### src/rtl/axil_pkg.sv
// Shared AXI-Lite definitions for the read master (and the planned write master).
// Contents: RRESP/BRESP codes, read-master FSM state type, default bus widths.
package axil_pkg;

    localparam int unsigned AXIL_ADDR_W = 32;
    localparam int unsigned AXIL_DATA_W = 32;

    localparam logic [1:0] RESP_OKAY   = 2'b00;
    localparam logic [1:0] RESP_EXOKAY = 2'b01;
    localparam logic [1:0] RESP_SLVERR = 2'b10;
    localparam logic [1:0] RESP_DECERR = 2'b11;

    typedef enum logic [2:0] {
        StIdle,
        StAr,
        StR,
        StRsp,
        StDrainAr,
        StDrainR
    } rd_state_e;

endpackage

### src/rtl/axi_lite_master_read_if.sv
// AXI-Lite read-channel bundle (AR + R).
// master modport: drives arvalid/araddr/arprot/rready, receives arready/rvalid/rdata/rresp.
// slave modport:  the mirror image.
interface axi_lite_master_read_if
    import axil_pkg::*;
#(
    parameter int unsigned ADDR_W = AXIL_ADDR_W,
    parameter int unsigned DATA_W = AXIL_DATA_W
);
    logic              arvalid;
    logic              arready;
    logic [ADDR_W-1:0] araddr;
    logic [2:0]        arprot;
    logic              rvalid;
    logic              rready;
    logic [DATA_W-1:0] rdata;
    logic [1:0]        rresp;

    modport master (
        output arvalid, araddr, arprot, rready,
        input  arready, rvalid, rdata, rresp
    );

    modport slave (
        input  arvalid, araddr, arprot, rready,
        output arready, rvalid, rdata, rresp
    );
endinterface

### src/rtl/axil_timeout_counter.sv
// Transaction watchdog shared by the AXI-Lite masters.
// Ports: clk/rst (async active-high), enable (count this cycle), clear (restart from 0),
// expired (count reached TIMEOUT_CYCLES-1 while enabled). TIMEOUT_CYCLES = 0 never expires.
module axil_timeout_counter #(
    parameter int unsigned TIMEOUT_CYCLES = 256
) (
    input  logic clk,
    input  logic rst,
    input  logic enable,
    input  logic clear,
    output logic expired
);
    generate
        if (TIMEOUT_CYCLES == 0) begin : g_disabled
            assign expired = 1'b0;
        end else begin : g_enabled
            localparam int unsigned CntW = $clog2(TIMEOUT_CYCLES + 1);
            localparam logic [CntW-1:0] Last = CntW'(TIMEOUT_CYCLES - 1);

            logic [CntW-1:0] count_q;

            // Saturates at Last so a waiter that outlives one expiry still sees it.
            always_ff @(posedge clk or posedge rst) begin
                if (rst) begin
                    count_q <= '0;
                end else if (clear) begin
                    count_q <= '0;
                end else if (enable && (count_q != Last)) begin
                    count_q <= count_q + 1'b1;
                end
            end

            assign expired = enable && (count_q == Last);
        end
    endgenerate
endmodule

### src/rtl/axi_lite_master_read.sv
// Single-outstanding AXI-Lite read master with a watchdog.
// Ports: M_AXIL_ACLK/M_AXIL_ARESET (async active-high); cmd_* local read command
// (valid/ready, byte address, prot); rsp_* response (valid/ready, data, RRESP, timeout flag);
// m_axil AXI-Lite AR/R channels (master modport).
// A timed-out transaction is still completed on the bus afterwards (DRAIN states) so the
// slave never sees a withdrawn address or an unconsumed R beat.
module axi_lite_master_read
    import axil_pkg::*;
#(
    parameter int unsigned ADDR_W         = AXIL_ADDR_W,
    parameter int unsigned DATA_W         = AXIL_DATA_W,
    parameter int unsigned TIMEOUT_CYCLES = 256
) (
    input  logic                  M_AXIL_ACLK,
    input  logic                  M_AXIL_ARESET,
    input  logic                  cmd_valid,
    output logic                  cmd_ready,
    input  logic [ADDR_W-1:0]     cmd_addr,
    input  logic [2:0]            cmd_prot,
    output logic                  rsp_valid,
    input  logic                  rsp_ready,
    output logic [DATA_W-1:0]     rsp_data,
    output logic [1:0]            rsp_resp,
    output logic                  rsp_timeout,
    axi_lite_master_read_if.master m_axil
);
    rd_state_e         state_q, state_d;
    logic [ADDR_W-1:0] araddr_q, araddr_d;
    logic [2:0]        arprot_q, arprot_d;
    logic              arvalid_q, arvalid_d;
    logic              rready_q, rready_d;
    logic              rsp_valid_q, rsp_valid_d;
    logic [DATA_W-1:0] rsp_data_q, rsp_data_d;
    logic [1:0]        rsp_resp_q, rsp_resp_d;
    logic              rsp_timeout_q, rsp_timeout_d;
    // AR still owed to the bus after an AR-phase timeout.
    logic              ar_pend_q, ar_pend_d;
    logic              timer_clear;
    logic              timer_expired;

    axil_timeout_counter #(
        .TIMEOUT_CYCLES(TIMEOUT_CYCLES)
    ) u_timer (
        .clk    (M_AXIL_ACLK),
        .rst    (M_AXIL_ARESET),
        .enable ((state_q == StAr) || (state_q == StR)),
        .clear  (timer_clear),
        .expired(timer_expired)
    );

    // Gated by reset so the port reads 0 while reset is held and 1 right after release.
    assign cmd_ready = (state_q == StIdle) && !M_AXIL_ARESET;

    always_comb begin
        state_d       = state_q;
        araddr_d      = araddr_q;
        arprot_d      = arprot_q;
        rsp_data_d    = rsp_data_q;
        rsp_resp_d    = rsp_resp_q;
        rsp_timeout_d = rsp_timeout_q;
        ar_pend_d     = ar_pend_q;
        timer_clear   = 1'b0;
        unique case (state_q)
            StIdle: begin
                if (cmd_valid && cmd_ready) begin
                    state_d     = StAr;
                    araddr_d    = {cmd_addr[ADDR_W-1:2], 2'b00};
                    arprot_d    = cmd_prot;
                    timer_clear = 1'b1;
                end
            end
            StAr: begin
                if (m_axil.arready) begin
                    state_d = StR;
                end else if (timer_expired) begin
                    state_d       = StRsp;
                    rsp_data_d    = '0;
                    rsp_resp_d    = RESP_SLVERR;
                    rsp_timeout_d = 1'b1;
                    ar_pend_d     = 1'b1;
                end
            end
            StR: begin
                if (m_axil.rvalid) begin
                    state_d       = StRsp;
                    rsp_data_d    = m_axil.rdata;
                    rsp_resp_d    = m_axil.rresp;
                    rsp_timeout_d = 1'b0;
                end else if (timer_expired) begin
                    state_d       = StRsp;
                    rsp_data_d    = '0;
                    rsp_resp_d    = RESP_SLVERR;
                    rsp_timeout_d = 1'b1;
                    ar_pend_d     = 1'b0;
                end
            end
            StRsp: begin
                // ARVALID stays up here after an AR timeout; the slave may accept meanwhile.
                if (ar_pend_q && m_axil.arready) begin
                    ar_pend_d = 1'b0;
                end
                if (rsp_ready) begin
                    if (!rsp_timeout_q) begin
                        state_d = StIdle;
                    end else if (ar_pend_d) begin
                        state_d = StDrainAr;
                    end else begin
                        state_d = StDrainR;
                    end
                end
            end
            StDrainAr: begin
                if (m_axil.arready) begin
                    state_d   = StDrainR;
                    ar_pend_d = 1'b0;
                end
            end
            StDrainR: begin
                if (m_axil.rvalid) begin
                    state_d = StIdle;
                end
            end
            default: state_d = StIdle;
        endcase

        arvalid_d   = (state_d == StAr) || (state_d == StDrainAr) ||
                      ((state_d == StRsp) && ar_pend_d);
        rready_d    = (state_d == StR) || (state_d == StDrainR);
        rsp_valid_d = (state_d == StRsp);
    end

    always_ff @(posedge M_AXIL_ACLK or posedge M_AXIL_ARESET) begin
        if (M_AXIL_ARESET) begin
            state_q       <= StIdle;
            araddr_q      <= '0;
            arprot_q      <= '0;
            arvalid_q     <= 1'b0;
            rready_q      <= 1'b0;
            rsp_valid_q   <= 1'b0;
            rsp_data_q    <= '0;
            rsp_resp_q    <= '0;
            rsp_timeout_q <= 1'b0;
            ar_pend_q     <= 1'b0;
        end else begin
            state_q       <= state_d;
            araddr_q      <= araddr_d;
            arprot_q      <= arprot_d;
            arvalid_q     <= arvalid_d;
            rready_q      <= rready_d;
            rsp_valid_q   <= rsp_valid_d;
            rsp_data_q    <= rsp_data_d;
            rsp_resp_q    <= rsp_resp_d;
            rsp_timeout_q <= rsp_timeout_d;
            ar_pend_q     <= ar_pend_d;
        end
    end

    assign m_axil.arvalid = arvalid_q;
    assign m_axil.araddr  = araddr_q;
    assign m_axil.arprot  = arprot_q;
    assign m_axil.rready  = rready_q;
    assign rsp_valid      = rsp_valid_q;
    assign rsp_data       = rsp_data_q;
    assign rsp_resp       = rsp_resp_q;
    assign rsp_timeout    = rsp_timeout_q;
endmodule

### src/flat_wrapper.sv
// flat-port wrapper written by rule: the top's interface ports become plain ports
module axi_lite_master_read_flat import axil_pkg::*;
#(
    parameter int unsigned ADDR_W         = AXIL_ADDR_W,
    parameter int unsigned DATA_W         = AXIL_DATA_W,
    parameter int unsigned TIMEOUT_CYCLES = 256
)
  (M_AXIL_ACLK, M_AXIL_ARESET, cmd_valid, cmd_ready, cmd_addr, cmd_prot, rsp_valid, rsp_ready, rsp_data, rsp_resp, rsp_timeout, m_axil_arvalid, m_axil_araddr, m_axil_arprot, m_axil_rready, m_axil_arready, m_axil_rvalid, m_axil_rdata, m_axil_rresp);
  axi_lite_master_read_if #(.ADDR_W(ADDR_W), .DATA_W(DATA_W)) m_axil_i ();
  input  logic M_AXIL_ACLK;
  input  logic M_AXIL_ARESET;
  input  logic cmd_valid;
  output logic cmd_ready;
  input  logic [ADDR_W-1:0] cmd_addr;
  input  logic [2:0] cmd_prot;
  output logic rsp_valid;
  input  logic rsp_ready;
  output logic [DATA_W-1:0] rsp_data;
  output logic [1:0] rsp_resp;
  output logic rsp_timeout;
  output wire logic [$bits(m_axil_i.arvalid)-1:0] m_axil_arvalid;
  output wire logic [$bits(m_axil_i.araddr)-1:0] m_axil_araddr;
  output wire logic [$bits(m_axil_i.arprot)-1:0] m_axil_arprot;
  output wire logic [$bits(m_axil_i.rready)-1:0] m_axil_rready;
  input wire logic [$bits(m_axil_i.arready)-1:0] m_axil_arready;
  input wire logic [$bits(m_axil_i.rvalid)-1:0] m_axil_rvalid;
  input wire logic [$bits(m_axil_i.rdata)-1:0] m_axil_rdata;
  input wire logic [$bits(m_axil_i.rresp)-1:0] m_axil_rresp;
  assign m_axil_arvalid = m_axil_i.arvalid;
  assign m_axil_araddr = m_axil_i.araddr;
  assign m_axil_arprot = m_axil_i.arprot;
  assign m_axil_rready = m_axil_i.rready;
  assign m_axil_i.arready = m_axil_arready;
  assign m_axil_i.rvalid = m_axil_rvalid;
  assign m_axil_i.rdata = m_axil_rdata;
  assign m_axil_i.rresp = m_axil_rresp;
  axi_lite_master_read #(.ADDR_W(ADDR_W), .DATA_W(DATA_W), .TIMEOUT_CYCLES(TIMEOUT_CYCLES)) u_core (.M_AXIL_ACLK(M_AXIL_ACLK), .M_AXIL_ARESET(M_AXIL_ARESET), .cmd_valid(cmd_valid), .cmd_ready(cmd_ready), .cmd_addr(cmd_addr), .cmd_prot(cmd_prot), .rsp_valid(rsp_valid), .rsp_ready(rsp_ready), .rsp_data(rsp_data), .rsp_resp(rsp_resp), .rsp_timeout(rsp_timeout), .m_axil(m_axil_i));
endmodule
### config.mk
export PLATFORM = ihp-sg13g2
export DESIGN_NAME = axi_lite_master_read_flat
export DESIGN_NICKNAME = d
export VERILOG_FILES = /design/src/rtl/axil_pkg.sv /design/src/rtl/axi_lite_master_read_if.sv /design/src/rtl/axil_timeout_counter.sv /design/src/rtl/axi_lite_master_read.sv /design/src/flat_wrapper.sv
export SDC_FILE = /design/constraint.sdc
export NUM_CORES = 1
export LEC_CHECK = 0
export BUFFER_PORTS_ARGS = -buffer_cell sg13g2_buf_4
export CORE_ASPECT_RATIO = 2
export CORE_MARGIN = 30
export CORE_UTILIZATION = 35
export CTS_BUF_LIST = sg13g2_buf_16
export DETAILED_ROUTE_END_ITERATION = 8
export PLACE_DENSITY_LB_ADDON = 0.3
export RECOVER_POWER = 100
export REMOVE_ABC_BUFFERS = 1
export SYNTH_ARGS = -nofsm -noshare
export SYNTH_HDL_FRONTEND = slang
export SYNTH_HIERARCHICAL = 1
export SYNTH_SLANG_ARGS = --single-unit
### constraint.sdc
create_clock -name M_AXIL_ACLK -period 2.4 [get_ports M_AXIL_ACLK]
set_input_delay 0 -clock M_AXIL_ACLK [delete_from_list [all_inputs] [get_ports M_AXIL_ACLK]]
set_output_delay 0 -clock M_AXIL_ACLK [all_outputs]
set_load 0.005 [all_outputs]
==> flow_metrics.py <==
metrics = {
    "logic_synthesis": {
        "synth_top_area_frac": 0.5956,
        "synth_area_leader_cell": "dfrbpq_1",
        "synthSimpleGateAreaFrac": 0.1578,
        "yosysUniqueCellTypes": 31,
        "seq_area_frac_synth": 0.5956,
        "synthMuxAreaShare": 0.09979,
        "avgSynthCellArea_um2": 20.20,
        "synth_xor_area_frac": 0,
        "yosysWarnings": 5,
        "ys.flop_type": "dfrbpq_1",
        "synthTopCellsByArea": "dfrbpq_1 60%, mux2_1 10%, nand2_1 7.7%",
        "yosys_register_bits": 84,
        "synth_comb_area_leader": "simple AND/OR/NAND/NOR gates",
        "synth_cells": 342,
        "synth_compound_area_frac": 0.07851,
        "syn-cell-area_um2": 6909,
    },
    "sta": {
        "worst_pin_slew_ps": 423.1,
        "slew-limit-headroom": 0.8313,
        "setup_ws_ps": 368.4,
        "finClkSkew_ps": 8.505,
        "fmax_mhz": 492.2,
        "drv_fanout": 1,
        "setup_viol": 0,
        "holdWs_ps": 41.51,
        "hold_violations": 0,
        "rsz0062_at_grt": "no",
        "totalNegativeSetupSlack_ps": 0,
        "finalCriticalPeriod_ps": 2032,
        "maxSlewViolCount": 0,
        "fin_crit_sh": 0.8465,
    },
    "global_routing": {
        "grt_pass1_wl_um": 27120,
        "antenna_found_initial": 0,
        "grt_pass1_vias": 3572,
        "grt_use_total": 0.06172,
        "grt_max_degree": 17,
        "overflow": 0,
    },
    "critical_path": {
        "crit_buf_inv": 1,
        "crit_path_top_delay_cell": "a21oi_1",
        "critical_path_required_ps": 2480,
        "slowest_delay_ps": 340,
        "cp_top_family": "simple AND/OR/NAND/NOR gates",
        "arrival_ps": 2110,
        "path_class": "reg -> reg",
        "path_max_fanout": 8,
        "cp-end-kind": "flip-flop",
        "start_kind": "flip-flop",
        "path_cells": "nand2b_1 -> a21oi_1 -> nand2_1 -> or3_1 -> nor2_1 -> nand2b_1 -> a21oi_1 -> buf_1 -> o21ai_1",
    },
    "route": {
        "drc": 0,
        "drt_iter0_drc": 94,
        "routedWlPerCell_um": 30.87,
        "first_pass_iters": 4,
        "via_per_inst": 5.580,
        "via_count": 3337,
        "routed_wirelength_um": 18460,
        "ant_nets": 0,
    },
    "final_layout": {
        "stdcell_count": 598,
        "area_growth_pct": 54.20,
        "antennaDiodeCount": 0,
        "final_cell_mix": "84 x dfrbpq_1, 74 x nand2_1, 72 x buf_4",
        "drive_above_1_share": 0.1555,
        "final_util": 0.5482,
        "layout.nets": 663,
        "final_common_cell": "dfrbpq_1",
    },
    "die": {
        "coreArea_um2": 19440,
        "die-height_um": 258.7,
        "initial_utilization": 0.3555,
        "dieArea_um2": 41220,
        "nWellTaps": 0,
        "io_pins": 149,
        "die_x_um": 159.4,
        "num_rows": 52,
    },
    "placement": {
        "place_inst": 502,
        "portBuffers": 144,
        "hpwl_um": 14310,
        "dp_worst_setup_slack_ps": 533.9,
        "gp_congestion": 0.5853,
    },
    "clock_network": {
        "clockBufferDepth": 2,
        "cts_sinks": 84,
        "clock-root-buffer": "buf_16",
        "h-tree-depth": 4,
        "cts_resized": 0,
        "clk_pin_slew_ps": 20,
        "cts_made_buffers": 17,
        "cts_tree": "built",
        "postCtsSetupRepairBufs": 0,
        "clkLatencyLatePin_ps": 220,
    },
    "pwr": {
        "peakVddDrop_v": 0.006605,
        "p_leak_nw": 646.5,
        "power_per_cell_area_nw_per_um2": 556.3,
    },
    "status": {
        "violations": "fanout limit",
        "status": "finished with violations",
    },
    "job": {
        "drv_cap": 0,
    },
    "worst_hold_path": {
        "hold_path.class": "in -> reg",
    },
}
-- layout make-up --
| class | count | area (µm²) |
|---|---|---|
| tie | 2 | 14.52 |
| multi-input combinational | 224 | 2295 |
| fill | 1013 | 8782 |
| sequential | 84 | 4115 |
| inverter | 13 | 70.76 |
| timing repair buffer | 246 | 3322 |
| clock inverter | 12 | 65.32 |
| clock buffer | 17 | 771.1 |
-- final timing paths --
kind                                                       end  cells after the start  slack (ps)                start
setup / recovery                           u_core/rsp_data[14]                      9         370    u_core/state_q[0]
hold / removal                                u_core/ar_pend_q                      4          40       m_axil_arready
setup reg to reg                           u_core/rsp_data[14]                      9         370    u_core/state_q[0]
hold reg to reg                            u_core/rsp_data[23]                      2         290  u_core/rsp_data[23]
max in group asynchronous                  u_core/rsp_data[21]                      5        1530        M_AXIL_ARESET
min in group asynchronous  u_core/u_timer/g_enabled.count_q[7]                      2         140        M_AXIL_ARESET
-- routing by layer --
metal   GRT usage  vias to the layer above  routed length (µm)
Metal2     0.1557                     1587                9729
Metal4          0                        0                 166
Metal5          0                        -                   0
Metal1          -                     1715                   -
Metal3    0.09825                       35                8567
-- synth_stat cells (all sizes together) (4+ instances only) --
cell and instances:
nand3 4, buf 20, dfrbpq 84, nor2b 10
inv 13, nand2 75, nor2 12, nand2b 10
o21ai 41, nor3 7, a21oi 10, mux2 38
-- through the flow --
step                      cell area (µm²)  power [mW]
after floorplan                      6523       3.558
after global placement               8867       4.539
after detailed placement             8867       4.580
after CTS                           10800       6.159
after global routing                10650       6.213
final                               10650       5.927
-- logic make-up (layout without fill, tap and decap cells) --
| family | Yosys count | count (layout) |
|---|---|---|
| flops | 84 | 84 |
| other cells | 1 | 2 |
| compound gates | 57 | 57 |
| buf+inv | 33 | 288 |
| simple gates | 129 | 129 |
| mux | 38 | 38 |
-- report_power, final --
| group | internal [mW] | switching, mW |
|---|---|---|
| clock network | 1.04 | 0.451 |
| logic | 0.845 | 0.636 |
| registers | 2.76 | 0.202 |
-- tightest hold or removal path, cell delays in order --
cell and delay (ps):
buf_4 70, a21oi_1 50, nor2b_1 50, inv_1 30
-- state kept, by name, summed over array words and instances, names as in the netlist --
register	cells
u_core/m_axil.arvalid	1
u_core/rsp_resp	2
u_core/m_axil.rready	1
u_core/rsp_timeout	1
u_core/rsp_valid	1
u_core/u_timer/g_enabled.count_q	9
u_core/ar_pend_q	1
u_core/rsp_data	32
u_core/state_q	3
u_core/m_axil.arprot	3
u_core/m_axil.araddr	30
-- timing repair --
item                                    4_1_cts  5_1_grt
endpoints found under the setup margin        0        0
hold buffers                                 67        0
hold endpoints to repair                     67        0
No activity file was read; power rests on OpenSTA's default activity.
